**src/rtl/tty_iob_if.sv**
```systemverilog
// KA10 I/O bus, printer and keyboard nets of the console teletype.
// The master side is the CPU/peripheral environment; the slave side is tty_iob.
interface tty_iob_if;
  logic [3:9]  iobus_ios;
  logic        iobus_iob_reset;
  logic        iobus_cono_clear;
  logic        iobus_cono_set;
  logic        iobus_datao_clear;
  logic        iobus_datao_set;
  logic        iobus_iob_datai;
  logic        iobus_iob_coni;
  logic [0:35] iobus_iob_out;
  logic [0:35] iobus_iob_in;
  logic [1:7]  iobus_pi;
  logic [0:7]  tx_data;
  logic        tx_valid;
  logic        tx_ready;
  logic [0:7]  rx_data;
  logic        rx_valid;

  modport master (
    output iobus_ios, iobus_iob_reset, iobus_cono_clear, iobus_cono_set,
           iobus_datao_clear, iobus_datao_set, iobus_iob_datai, iobus_iob_coni,
           iobus_iob_out, tx_ready, rx_data, rx_valid,
    input  iobus_iob_in, iobus_pi, tx_data, tx_valid
  );

  modport slave (
    input  iobus_ios, iobus_iob_reset, iobus_cono_clear, iobus_cono_set,
           iobus_datao_clear, iobus_datao_set, iobus_iob_datai, iobus_iob_coni,
           iobus_iob_out, tx_ready, rx_data, rx_valid,
    output iobus_iob_in, iobus_pi, tx_data, tx_valid
  );
endinterface

```
**src/rtl/tty_iob.sv**
```systemverilog
// Console TTY on the KA10 I/O bus: CONO/DATAO/CONI/DATAI decode, paced printer output, keyboard input, PI request.
// CONI/DATAI are combinational, PI is one cycle behind its flag; tx_valid holds until tx_ready, then CHAR_CYC cycles to done.
module tty_iob #(
  parameter logic [6:0]  DEV      = 7'o024,
  parameter logic [15:0] CHAR_CYC = 16'd100
) (
  input  logic      clk,
  input  logic      reset,
  tty_iob_if.slave  bus
);

  typedef enum logic [1:0] {ST_IDLE, ST_SEND, ST_WAIT} state_t;

  state_t      state, state_nxt;
  logic [15:0] timer;
  logic [2:0]  pia;
  logic [7:0]  tto_buf, tti_buf;
  logic        tti_done, tti_ovr, tto_done;
  logic        datai_q;
  logic [1:7]  pi_q, pi_nxt;
  logic [0:35] status;

  logic rst, sel, cono_clr, cono_set, dato_clr, dato_set;
  logic datai_lvl, coni_lvl, datai_fall, tto_busy, char_done;
  logic [0:27] unused_out;

  assign rst        = !reset || bus.iobus_iob_reset;
  assign sel        = (bus.iobus_ios == DEV);
  assign cono_clr   = sel && bus.iobus_cono_clear;
  assign cono_set   = sel && bus.iobus_cono_set;
  assign dato_clr   = sel && bus.iobus_datao_clear;
  assign dato_set   = sel && bus.iobus_datao_set;
  assign datai_lvl  = sel && bus.iobus_iob_datai;
  assign coni_lvl   = sel && bus.iobus_iob_coni;
  assign datai_fall = datai_q && !datai_lvl;
  assign tto_busy   = (state != ST_IDLE);
  assign char_done  = (state == ST_WAIT) && (timer == 16'd0);
  assign unused_out = bus.iobus_iob_out[0:27];

  always_ff @(posedge clk) begin
    if (rst) state <= ST_IDLE;
    else     state <= state_nxt;
  end

  always_comb begin
    state_nxt = state;
    case (state)
      ST_IDLE: if (dato_set)     state_nxt = ST_SEND;
      ST_SEND: if (bus.tx_ready) state_nxt = ST_WAIT;
      ST_WAIT: if (timer == 16'd0) state_nxt = ST_IDLE;
      default: state_nxt = ST_IDLE;
    endcase
  end

  always_comb begin
    status         = '0;
    status[28]     = tti_ovr;
    status[29]     = tti_done;
    status[30]     = tto_busy;
    status[31]     = tto_done;
    status[33:35]  = pia;
    bus.tx_valid   = (state == ST_SEND);
    bus.tx_data    = (state == ST_SEND) ? tto_buf : 8'd0;
    bus.iobus_pi   = pi_q;
    bus.iobus_iob_in = '0;
    if (!rst) begin
      if (datai_lvl)     bus.iobus_iob_in[28:35] = tti_buf;
      else if (coni_lvl) bus.iobus_iob_in = status;
    end
  end

  always_comb begin
    pi_nxt = '0;
    for (int i = 1; i <= 7; i++)
      pi_nxt[i] = (pia == 3'(i)) && (tto_done || tti_done);
  end

  always_ff @(posedge clk) begin
    if (rst) begin
      pia      <= '0;
      tto_buf  <= '0;
      tti_buf  <= '0;
      tti_done <= 1'b0;
      tti_ovr  <= 1'b0;
      tto_done <= 1'b0;
      datai_q  <= 1'b0;
      timer    <= '0;
      pi_q     <= '0;
    end else begin
      datai_q <= datai_lvl;
      pi_q    <= pi_nxt;

      // Clear and set may arrive together: the set merges into the cleared value.
      if (cono_clr) pia <= 3'd0;
      if (cono_set) pia <= (cono_clr ? 3'd0 : pia) | bus.iobus_iob_out[33:35];
      if (dato_clr) tto_buf <= 8'd0;
      if (dato_set) tto_buf <= (dato_clr ? 8'd0 : tto_buf) | bus.iobus_iob_out[28:35];

      if ((cono_set && bus.iobus_iob_out[31]) || dato_clr) tto_done <= 1'b0;
      if (char_done) tto_done <= 1'b1;

      // A keyboard strobe outranks any same-cycle clear of the input flags.
      if (cono_set && bus.iobus_iob_out[29]) begin
        tti_done <= 1'b0;
        tti_ovr  <= 1'b0;
      end
      if (datai_fall) tti_done <= 1'b0;
      if (bus.rx_valid) begin
        tti_buf  <= bus.rx_data;
        tti_done <= 1'b1;
        if (tti_done) tti_ovr <= 1'b1;
      end

      if (state == ST_SEND && bus.tx_ready) timer <= CHAR_CYC - 16'd1;
      else if (state == ST_WAIT && timer != 16'd0) timer <= timer - 16'd1;
    end
  end

endmodule
```
**src/flat_wrapper.sv**
```systemverilog
// flat-port wrapper written by rule: the top's interface ports become plain ports
module tty_iob_flat 
#(
  parameter logic [6:0]  DEV      = 7'o024,
  parameter logic [15:0] CHAR_CYC = 16'd100
)
  (clk, reset, bus_iobus_ios, bus_iobus_iob_reset, bus_iobus_cono_clear, bus_iobus_cono_set, bus_iobus_datao_clear, bus_iobus_datao_set, bus_iobus_iob_datai, bus_iobus_iob_coni, bus_iobus_iob_out, bus_tx_ready, bus_rx_data, bus_rx_valid, bus_iobus_iob_in, bus_iobus_pi, bus_tx_data, bus_tx_valid);
  tty_iob_if bus_i ();
  input  logic clk;
  input  logic reset;
  input wire logic [$bits(bus_i.iobus_ios)-1:0] bus_iobus_ios;
  input wire logic [$bits(bus_i.iobus_iob_reset)-1:0] bus_iobus_iob_reset;
  input wire logic [$bits(bus_i.iobus_cono_clear)-1:0] bus_iobus_cono_clear;
  input wire logic [$bits(bus_i.iobus_cono_set)-1:0] bus_iobus_cono_set;
  input wire logic [$bits(bus_i.iobus_datao_clear)-1:0] bus_iobus_datao_clear;
  input wire logic [$bits(bus_i.iobus_datao_set)-1:0] bus_iobus_datao_set;
  input wire logic [$bits(bus_i.iobus_iob_datai)-1:0] bus_iobus_iob_datai;
  input wire logic [$bits(bus_i.iobus_iob_coni)-1:0] bus_iobus_iob_coni;
  input wire logic [$bits(bus_i.iobus_iob_out)-1:0] bus_iobus_iob_out;
  input wire logic [$bits(bus_i.tx_ready)-1:0] bus_tx_ready;
  input wire logic [$bits(bus_i.rx_data)-1:0] bus_rx_data;
  input wire logic [$bits(bus_i.rx_valid)-1:0] bus_rx_valid;
  output wire logic [$bits(bus_i.iobus_iob_in)-1:0] bus_iobus_iob_in;
  output wire logic [$bits(bus_i.iobus_pi)-1:0] bus_iobus_pi;
  output wire logic [$bits(bus_i.tx_data)-1:0] bus_tx_data;
  output wire logic [$bits(bus_i.tx_valid)-1:0] bus_tx_valid;
  assign bus_i.iobus_ios = bus_iobus_ios;
  assign bus_i.iobus_iob_reset = bus_iobus_iob_reset;
  assign bus_i.iobus_cono_clear = bus_iobus_cono_clear;
  assign bus_i.iobus_cono_set = bus_iobus_cono_set;
  assign bus_i.iobus_datao_clear = bus_iobus_datao_clear;
  assign bus_i.iobus_datao_set = bus_iobus_datao_set;
  assign bus_i.iobus_iob_datai = bus_iobus_iob_datai;
  assign bus_i.iobus_iob_coni = bus_iobus_iob_coni;
  assign bus_i.iobus_iob_out = bus_iobus_iob_out;
  assign bus_i.tx_ready = bus_tx_ready;
  assign bus_i.rx_data = bus_rx_data;
  assign bus_i.rx_valid = bus_rx_valid;
  assign bus_iobus_iob_in = bus_i.iobus_iob_in;
  assign bus_iobus_pi = bus_i.iobus_pi;
  assign bus_tx_data = bus_i.tx_data;
  assign bus_tx_valid = bus_i.tx_valid;
  tty_iob #(.DEV(DEV), .CHAR_CYC(CHAR_CYC)) u_core (.clk(clk), .reset(reset), .bus(bus_i));
endmodule
```
**config.mk**
```make
export PLATFORM = asap7
export DESIGN_NAME = tty_iob_flat
export DESIGN_NICKNAME = d
export VERILOG_FILES = /design/src/rtl/tty_iob_if.sv /design/src/rtl/tty_iob.sv /design/src/flat_wrapper.sv
export SDC_FILE = /design/constraint.sdc
export NUM_CORES = 1
export LEC_CHECK = 0
export ABC_AREA = 1
export BUFFER_PORTS_ARGS = -buffer_cell BUFx2_ASAP7_75t_R
export CAP_MARGIN = 10
export CORE_ASPECT_RATIO = 0.6
export CORE_MARGIN = 1
export CORE_UTILIZATION = 40
export CORNER = WC
export CTS_BUF_LIST = BUFx2_ASAP7_75t_R BUFx4_ASAP7_75t_R BUFx8_ASAP7_75t_R
export CTS_CLUSTER_SIZE = 16
export DETAILED_ROUTE_END_ITERATION = 8
export PLACE_DENSITY = 0.72
export SYNTH_ARGS = -nofsm -noshare
export SYNTH_HDL_FRONTEND = slang
export SYNTH_SLANG_ARGS = --single-unit
```
**constraint.sdc**
```tcl
# times in ps, capacitances in fF
create_clock -name clk -period 370 [get_ports clk]
set_input_delay 18.5 -clock clk [delete_from_list [all_inputs] [get_ports clk]]
set_output_delay 18.5 -clock clk [all_outputs]
set_load 5 [all_outputs]
```
==> flow_metrics.tcl, run 1 <==
set metrics [dict create \
    outcome "finished, final reports clean" \
    critPathRequiredTime_ps 352 \
    post_drt_wl_per_cell_um 1.609 \
    seqCellArea_um2 14.00 \
    vias_per_cell 5.908 \
    yosysUniqueCellTypes 25 \
    power_frac_clock 0.312 \
    start_kind "flop" \
    cts_root_buffer "BUFx4" \
    area_growth_pct 29.15 \
    setup_viol 0 \
    die_width_um 14.92 \
    antenna_cells 0 \
    port_buffers 57 \
    yosysWarnings 1 \
    htreeDepth 2 \
    die_area_um2 145.5 \
    grt_max_degree 16 \
    synth_top_area_frac 0.3493 \
    switching_share 0.2655 \
    place_hpwl_um 668.3 \
    final.period_utilization 0.9694 \
    fp.dieH_um 9.752 \
    endpoint_kind "output pin" \
    gr-usage-all-layers 0.07327 \
    crit_path_max_fanout 3 \
    p_per_area_nw_per_um2 4254 \
    slew_headroom 0.5133 \
    grt_pass1_wl_um 1390 \
    p_switching_uw 58.45 \
    synth.area.top_cells "DFFHQNx1 35%, NAND2x1 8.5%, INVx1 7.8%, AOI21x1 7.6%, BUFx2 7.1%" \
    grt_pass1_vias 3089 \
    p_seq_frac 0.553 \
    fillCellCount 534 \
    synth.largest_area_cell "DFFHQNx1" \
    routed-via-count 3220 \
    final_nets 550 \
    cts_buffers 5 \
    worst_slew_pin_slew_ps 155.8 \
    worst_ep_arrival_time_ps 340 \
    coreArea_um2 97.16 \
    fin_skew_ps 5.859 \
    hold_viol_final 0 \
    pin_count 114 \
    leakage_uw 0.6926 \
    cts_tree "built" \
    clk_pin_slew_ps 43 \
    start_util 0.4124 \
    dpl.cell_count 478 \
    hp-class "in2reg" \
    drv_cap 0 \
    overflow 0 \
    clkSinkCount 48 \
    seq_area_frac_synth 0.3493 \
    synth-seq-cells 48 \
    p_comb_frac 0.135 \
    syn_inst 352 \
    multi_input_area_um2 20.14 \
    drt_wl_total_um 877 \
    fin_hold_ws_ps 10.07 \
    drc 0 \
    syn_area_um2 40.07 \
    crit_type "reg2out" \
    irDropWorstVdd_v 0.001700 \
    syn_area_per_cell_um2 0.1138 \
    period_needed_ps 358.7 \
    drtIter0Drc 46 \
    p_int_uw 161.0 \
    drive_gt1_frac 0.3947 \
    clockBufferDepth 2 \
    final_core_util 0.5326 \
    dr.pass1.iters 2 \
    rows 28 \
    clock_latency_ps 85 \
    fmax_mhz 2788 \
    post_layout_nonfiller_instances 545 \
    maxSlewViolCount 0 \
    gp_congestion 0.5367 \
    ant_nets 0 \
]
## per-layer routing
layer  GRT usage  wire length, um
M2        0.1741              359
M3        0.1339              384
M4       0.02989               95
M5       0.01992               38
M6             0                0
M7             0                0
## cell families after synthesis
kind of cell,count (synthesis),synth area share
xor gates and xnor gates,1,0.004003
and+or+nand+nor,107,0.2551
AOI/OAI and AO/OA,83,0.2365
DFF,48,0.3493
buffers and inverters,112,0.1539
other,1,0.001092
## power by group through the flow
stage | clock network [uW] | logic [uW] | registers (uW)
after floorplan | 0 | 20.8 | 127
after detailed placement | 0 | 23.6 | 127
after CTS | 70.2 | 29.1 | 122
final | 68.8 | 29.7 | 122
after global placement | 0 | 23.5 | 127
after global routing | 73.1 | 31.0 | 122
## what timing repair did
action,in CTS,in global routing
setup endpoints to repair,15,18
resized for setup,3,10
setup buffers,6,10
pin swaps,2,7
hold buffers,42,0
hold endpoints to repair,24,0
gates cloned,0,1
## state kept, by name (all words and copies together) (netlist names), 2 cells and up
signal               cells
u_core.bus.iobus_pi      7
u_core.tto_buf           8
u_core.state             2
u_core.pia               3
u_core.tti_buf           8
u_core.timer            16
## worst max-delay path: stages (launching register included)
cell and delay [ps]:
DFFHQNx1 88, INVx1 31, AND3x2 54, INVx1 18, OAI21x1 19, BUFx3 44
## worst paths after layout
path,from,endpoint,slack [ps],cells after the start
setup / recovery,u_core.tti_done$_SDFFE_PP0P_,bus_iobus_iob_in[6],11,5
hold / removal,bus_rx_valid,u_core.tti_buf[5]$_SDFFE_PP0P_,10,3
setup reg to reg,u_core.timer[4]$_SDFFE_PP0P_,u_core.timer[12]$_SDFFE_PP0P_,12,7
hold reg to reg,u_core.tto_buf[5]$_SDFF_PP0_,u_core.tto_buf[5]$_SDFF_PP0_,94,3
## cell usage in the layout, fill, tap and decap left out, types with 2 or more instances in the layout
master,n
OR3x1,2
BUFx3,7
OAI21x1,19
AND2x2,5
AND3x1,24
NOR3x1,3
AND4x1,3
INVx1,68
INVx4,2
AND3x2,3
NAND2x1,37
OR2x2,2
OA21x2,20
BUFx4,5
INVx2,3
NOR2x2,4
AOI22x1,5
AO22x1,6
NAND2x2,4
NAND3x1,5
BUFx6f,3
TIELOx1,28
DFFHQNx1,48
BUFx2,132
NOR2x1,15
AOI21x1,26
AO21x1,6
## synthesized netlist by cell type
cell      number
AND2x2         5
AND3x1        27
AND4x1         3
AO21x1         6
AO22x1         6
AOI21x1       26
AOI22x1        5
BUFx2         39
BUFx6f         1
DFFHQNx1      48
INVx1         71
INVx3          1
NAND2x1       39
NAND2x2        2
NAND3x1        5
NOR2x1        17
NOR2x2         2
NOR3x1         3
OA21x2        20
OAI21x1       19
OAI22x1        1
OR2x2          2
OR3x1          2
TIELOx1        1
XOR2x2         1
## layout make-up
cell class | count | area share
inverter | 72 | 0.06227
tie | 28 | 0.02367
clock inverter | 2 | 0.003381
clock buffer | 6 | 0.01324
tap | 56 | 0.03156
sequential | 48 | 0.2705
multi-input combinational | 191 | 0.3891
timing repair buffer | 142 | 0.2063
## through the flow
| step | TNS (ps) | setup slack [ps] | area, um2 | total power [uW] |
|---|---|---|---|---|
| floorplan | -126.4 | -12.01 | 41.36 | 147.7 |
| global placement | 0 | 2.514 | 46.15 | 150.5 |
| finish | 0 | 11.34 | 51.74 | 220.1 |
| CTS | 0 | 1.683 | 50.67 | 221.0 |
| detailed placement | -10.41 | -5.961 | 46.15 | 150.6 |
| global route | -5.601 | -2.097 | 51.74 | 225.8 |
No activity file was read; power rests on OpenSTA's default activity.
==> run 2: changes to the inputs <==
==> constraint.sdc (replaced) <==
# times in ps, capacitances in fF
create_clock -name clk -period 370 [get_ports clk]
set_input_delay 0 -clock clk [delete_from_list [all_inputs] [get_ports clk]]
set_output_delay 0 -clock clk [all_outputs]
set_load 5 [all_outputs]
==> run 2 against run 1 <==
- sequential power about the same
- combinational power grew 5%
- register-to-register slack worse by 5 ps
- flip-flop and latch count unchanged
- final area is 2.5% higher
- die area is the same
- non-clock buffer count up 20
- wire length shrank 3.3%
- count of clock-buffer cells in the layout decreased by 1
- global-route usage shrank 0.16 points
- worst hold slack got worse by 8.7 ps
- critical endpoint is now u_core.timer[8]$_SDFFE_PP0P_
==> flow_metrics.tcl, run 2 (synthesis gave the netlist of run 1 again) <==
set metrics [dict create \
    outcome "finished, final reports clean" \
    layout_commonest_cell "BUFx2" \
    max_flop_register "u_core.timer" \
    grt_pass1_wl_um 1375 \
    cts_tree "built" \
    gr-usage-m3 0.1296 \
    final_nets 570 \
    post_drt_wl_per_cell_um 1.501 \
    fin_skew_ps 5.564 \
    irDropWorstVdd_v 0.001402 \
    drtIter0Drc 37 \
    leakage_uw 0.7185 \
    fp.dieH_um 9.752 \
    clk_pin_slew_ps 44 \
    crit_type "reg2reg" \
    period_needed_ps 362.4 \
    post_layout_nonfiller_instances 565 \
    dpl.cell_count 478 \
    fin_hold_ws_ps 1.319 \
    fillCellCount 519 \
    port_buffers 57 \
    fmax_mhz 2760 \
    overflow 0 \
    final.period_utilization 0.9794 \
    crit_path_max_fanout 7 \
    die_area_um2 145.5 \
    maxSlewViolCount 0 \
    vias_per_cell 5.827 \
    antenna_cells 0 \
    hp-class "in2reg" \
    slew_headroom 0.5063 \
    pin_count 114 \
    largest_reg_flops 16 \
    htreeDepth 2 \
    ant_nets 0 \
    start_util 0.4124 \
    clkSinkCount 48 \
    area_growth_pct 32.39 \
    gr-usage-all-layers 0.07163 \
    critPathRequiredTime_ps 435 \
    drv_cap 0 \
    cts_root_buffer "BUFx4" \
    busiest_layer "M2" \
    rsz0062_at_grt "yes" \
    die_width_um 14.92 \
    worst_ep_arrival_time_ps 427 \
    grt_pass1_vias 3101 \
    rows 28 \
    clock_latency_ps 86 \
    p_per_area_nw_per_um2 4136 \
    drc 0 \
    start_kind "flop" \
    routed-via-count 3292 \
    endpoint_kind "flop" \
    largest_registers "u_core.timer (16), u_core.tti_buf (8), u_core.tto_buf (8)" \
    grt_use_m2 0.1720 \
    place_hpwl_um 642.9 \
    hold_viol_final 0 \
    drive_gt1_frac 0.4067 \
    setup_viol 0 \
    clockBufferDepth 2 \
    gp_congestion 0.5326 \
    mostFrequentLayoutCells "153 x BUFx2, 71 x INVx1, 48 x DFFHQNx1" \
    coreArea_um2 97.16 \
    cts_buffers 5 \
    grt.m4_usage 0.02882 \
    dr.pass1.iters 2 \
    grt_max_degree 17 \
    drt_wl_total_um 848 \
    worst_slew_pin_slew_ps 158.0 \
]
-- run 2: report_power, final --
part           total, uW  internal [uW]  switching (uW)
Clock               66.5           23.1            43.4
Combinational       31.3           12.5            18.2
Sequential           122            121           0.364
-- run 2: final timing paths --
path,startpoint,end,slack [ps],cells past startpoint
hold reg to reg,u_core.pia[0]$_SDFF_PP0_,u_core.bus.iobus_pi[2]$_SDFF_PP0_,92,1
setup reg to reg,u_core.timer[1]$_SDFFE_PP0P_,u_core.timer[8]$_SDFFE_PP0P_,8,7
setup / recovery,u_core.timer[1]$_SDFFE_PP0P_,u_core.timer[8]$_SDFFE_PP0P_,8,7
hold / removal,bus_tx_ready,u_core.state[0]$_SDFFE_PP0P_,1,6
-- run 2: stage by stage --
| step | TNS, ps | power (uW) | utilization | worst slack [ps] | cell area [um2] |
|---|---|---|---|---|---|
| 2_1_floorplan | -126.4 | 147.7 | - | -12.01 | 41.36 |
| 3_3_place_gp | 0 | 150.4 | 0.4749 | 11.19 | 46.15 |
| 3_5_place_dp | 0 | 150.5 | 0.4749 | 3.434 | 46.15 |
| 4_1_cts | 0 | 219.5 | 0.5341 | 2.197 | 51.89 |
| 5_1_grt | -8.387 | 224.6 | 0.5459 | -3.609 | 53.04 |
| 6_report | 0 | 219.4 | 0.5459 | 7.617 | 53.04 |
-- run 2: repair_timing --
action | 4_1_cts | 5_1_grt
gates cloned | 0 | 1
resized for setup | 0 | 6
pin swaps | 1 | 6
hold buffers | 66 | 0
hold endpoints to repair | 30 | 0
setup buffers | 2 | 10
endpoints found under the setup margin | 10 | 9
-- run 2: layout make-up --
type,count,area (um2),share of cell area
clock buffers,5,0.5103,0.009621
clock inverters,3,0.2770,0.005223
inverters,72,3.178,0.05992
multi-input cells,191,20.05,0.3780
flip-flops and latches,48,14.00,0.2639
well taps,56,1.633,0.03079
tie cells,28,1.225,0.02309
repair buffers,162,12.17,0.2295
-- run 2: routing by layer --
metal | wire length, um | vias up
M7 | 0 | -
M6 | 0 | 0
M5 | 36 | 0
M4 | 89 | 58
M3 | 362 | 217
M2 | 359 | 1653
M1 | - | 1364
-- run 2: worst max-delay path, stage by stage, from the launching register on --
cell and delay [ps]:
DFFHQNx1 92, NAND2x1 43, NOR2x2 34, NAND2x2 29, OAI21x1 39, BUFx6f 47
AO21x1 38, AOI21x1 17
==> run 3: changes to the inputs <==
- ABC_AREA: 1 -> not set
==> run 3 against run 2 <==
- clock skew decreased by 0.69 ps
- worst hold slack improved by 3.3 ps
- synthesized area is 0.11% higher
- sequential power about the same
- register-to-register slack improved by 9 ps
- total power is 0.52% higher
- flip-flop and latch count is the same
- global-route usage increased by 0.087 points
- critical endpoint unchanged
- clock power increased by 4.7%
==> flow_metrics.tcl, run 3 <==
set metrics [dict create \
    clkSinkCount 48 \
    dr.pass1.iters 4 \
    vias_per_cell 6.473 \
    start_kind "flop" \
    synthTopCellsByCount "48 x DFFHQNx1, 47 x BUFx2, 47 x INVx1, 27 x AND3x1, 20 x NAND2x1" \
    htreeDepth 2 \
    overflow 0 \
    drt_wl_total_um 852 \
    yosysWarnings 1 \
    syn_area_um2 40.11 \
    grt_pass1_vias 3140 \
    outcome "finished, final reports clean" \
    hold_viol_final 0 \
    yosysMostFrequentCell "DFFHQNx1" \
    synth.largest_area_cell "DFFHQNx1" \
    clock_latency_ps 83 \
    slew_headroom 0.3637 \
    drtIter0Drc 100 \
    ys_async_sr_fraction 0 \
    area_growth_pct 21.77 \
    dpl_worst_slack_ps 22.44 \
    cts_root_buffer "BUFx4" \
    p_per_area_nw_per_um2 4515 \
    place_hpwl_um 634.6 \
    setup_ws_ps 16.23 \
    crit_path_max_fanout 5 \
    clk_pin_slew_ps 39 \
    gr-usage-all-layers 0.07249 \
    synth.area.top_cells "DFFHQNx1 35%, BUFx2 8.5%, AND3x1 5.9%, INVx1 5.1%, NAND2x1 4.4%" \
    pin_count 114 \
    grt_max_degree 24 \
    fin_area_um2 48.84 \
    synthFlopType "DFFHQNx1" \
    rows 28 \
    dpl_cell_area_um2 44.32 \
    start_util 0.4128 \
    final.period_utilization 0.9561 \
    clockBufferDepth 2 \
    critPathRequiredTime_ps 433 \
    regToRegSetupSlack_ps 16 \
    fp.dieH_um 9.756 \
    cts_buffers 5 \
    post_drt_wl_per_cell_um 1.707 \
    port_buffers 57 \
    fin_tns_setup_ps 0 \
    ant_nets 0 \
    maxSlewViolCount 0 \
    max_flop_register "u_core.timer" \
    routed-via-count 3230 \
    r2r_cells 4 \
    crit_type "reg2reg" \
    seq_area_frac_synth 0.3490 \
    cts_tree "built" \
    grt_pass1_wl_um 1375 \
    final_core_util 0.5027 \
    drc 0 \
    drive_gt1_frac 0.4266 \
    r2r_start "u_core.timer[0]$_SDFFE_PP0P_" \
    leakage_uw 0.6651 \
    worst_ep_arrival_time_ps 417 \
    syn_area_per_cell_um2 0.1197 \
    fmax_mhz 2827 \
    rsz0062_at_grt "no" \
    r2r_end "u_core.timer[8]$_SDFFE_PP0P_" \
    largest_registers "u_core.timer (16), u_core.tti_buf (8), u_core.tto_buf (8)" \
    syn_inst 335 \
    synth_top_area_frac 0.3490 \
    mostFrequentLayoutCells "124 x BUFx2, 48 x DFFHQNx1, 47 x INVx1" \
    gp_congestion 0.5405 \
    yosysUniqueCellTypes 34 \
    layout_commonest_cell "BUFx2" \
    total_power_uw 220.5 \
    holdPathStages 4 \
    period_needed_ps 353.8 \
    whs_endpoint "u_core.tto_buf[2]$_SDFF_PP0_" \
    antenna_cells 0 \
    irDropWorstVdd_v 0.001714 \
    setup_viol 0 \
    hp-start "bus_iobus_iob_out[2]" \
    largest_reg_flops 16 \
    die_area_um2 145.6 \
    final_nets 505 \
    worst_slew_pin_slew_ps 203.6 \
    synth-seq-cells 48 \
    coreArea_um2 97.16 \
    die_width_um 14.93 \
    endpoint_kind "flop" \
    drv_cap 0 \
    hp-class "in2reg" \
    fin_skew_ps 4.875 \
]
run 3: through the flow:
stage / hold slack (ps) / cells
after floorplan: 13.77 / 362
after global placement: 47.60 / 442
after detailed placement: 47.70 / 442
after CTS: 2.462 / 498
after global routing: 1.216 / 499
final: 4.667 / 499
run 3: worst max path at each step:
stage | start | endpoint | slack [ps] | cells past startpoint
after floorplan | u_core.timer[8]$_SDFFE_PP0P_ | u_core.timer[3]$_SDFFE_PP0P_ | 13 | 7
after global placement | u_core.timer[13]$_SDFFE_PP0P_ | u_core.timer[2]$_SDFFE_PP0P_ | 24 | 5
after detailed placement | u_core.timer[3]$_SDFFE_PP0P_ | u_core.timer[8]$_SDFFE_PP0P_ | 22 | 4
after CTS | u_core.state[0]$_SDFFE_PP0P_ | bus_iobus_iob_in[5] | 9 | 5
after global routing | u_core.timer[13]$_SDFFE_PP0P_ | u_core.tto_done$_SDFFE_PP0P_ | 4 | 5
final | u_core.timer[0]$_SDFFE_PP0P_ | u_core.timer[8]$_SDFFE_PP0P_ | 16 | 4
run 3: area by class of cell:
cell class,instances,area [um2]
Clock buffer,7,0.8602
Fill cell,525,48.32
Inverter,48,2.114
Multi-Input combinational cell,185,19.71
Sequential cell,48,14.00
Tap cell,56,1.633
Tie cell,28,1.225
Timing Repair Buffer,127,9.302
run 3: routing by layer:
layer | wire (um) | global-route usage | vias up | part of all wire
M6 | 0 | 0 | 0 | 0
M5 | 36 | 0.02618 | 0 | 0.042
M1 | - | - | 1313 | -
M4 | 91 | 0.03313 | 51 | 0.11
M2 | 362 | 0.1714 | 1667 | 0.42
M7 | 0 | 0 | - | 0
M3 | 362 | 0.1254 | 199 | 0.42
run 3: logic make-up (layout without fill, tap and decap cells):
logic type             Yosys count  count (layout)  share of synthesized area
AOI/OAI and AO/OA               66              66                     0.2068
buffers and inverters          101             182                     0.1585
DFF                             48              48                     0.3490
other                            1              28                   0.001091
and+or+nand+nor                119             119                     0.2846
run 3: power breakdown:
| group | switching, uW | total [uW] | internal [uW] |
|---|---|---|---|
| registers | 0.982 | 122 | 121 |
| clock network | 36.2 | 69.6 | 33.4 |
| logic | 17.1 | 28.5 | 10.9 |
run 3: critical path, stage by stage, from the launching register on:
cell and delay, ps:
DFFHQNx1 106, AND4x1 70, AND4x1 80, AO21x1 41, AND3x1 37
run 3: what timing repair did:
item / in CTS / in global routing
resized for setup: 0 / 1
hold endpoints to repair: 24 / 0
setup buffers: 1 / 1
endpoints found under the setup margin: 8 / 9
hold buffers: 48 / 0
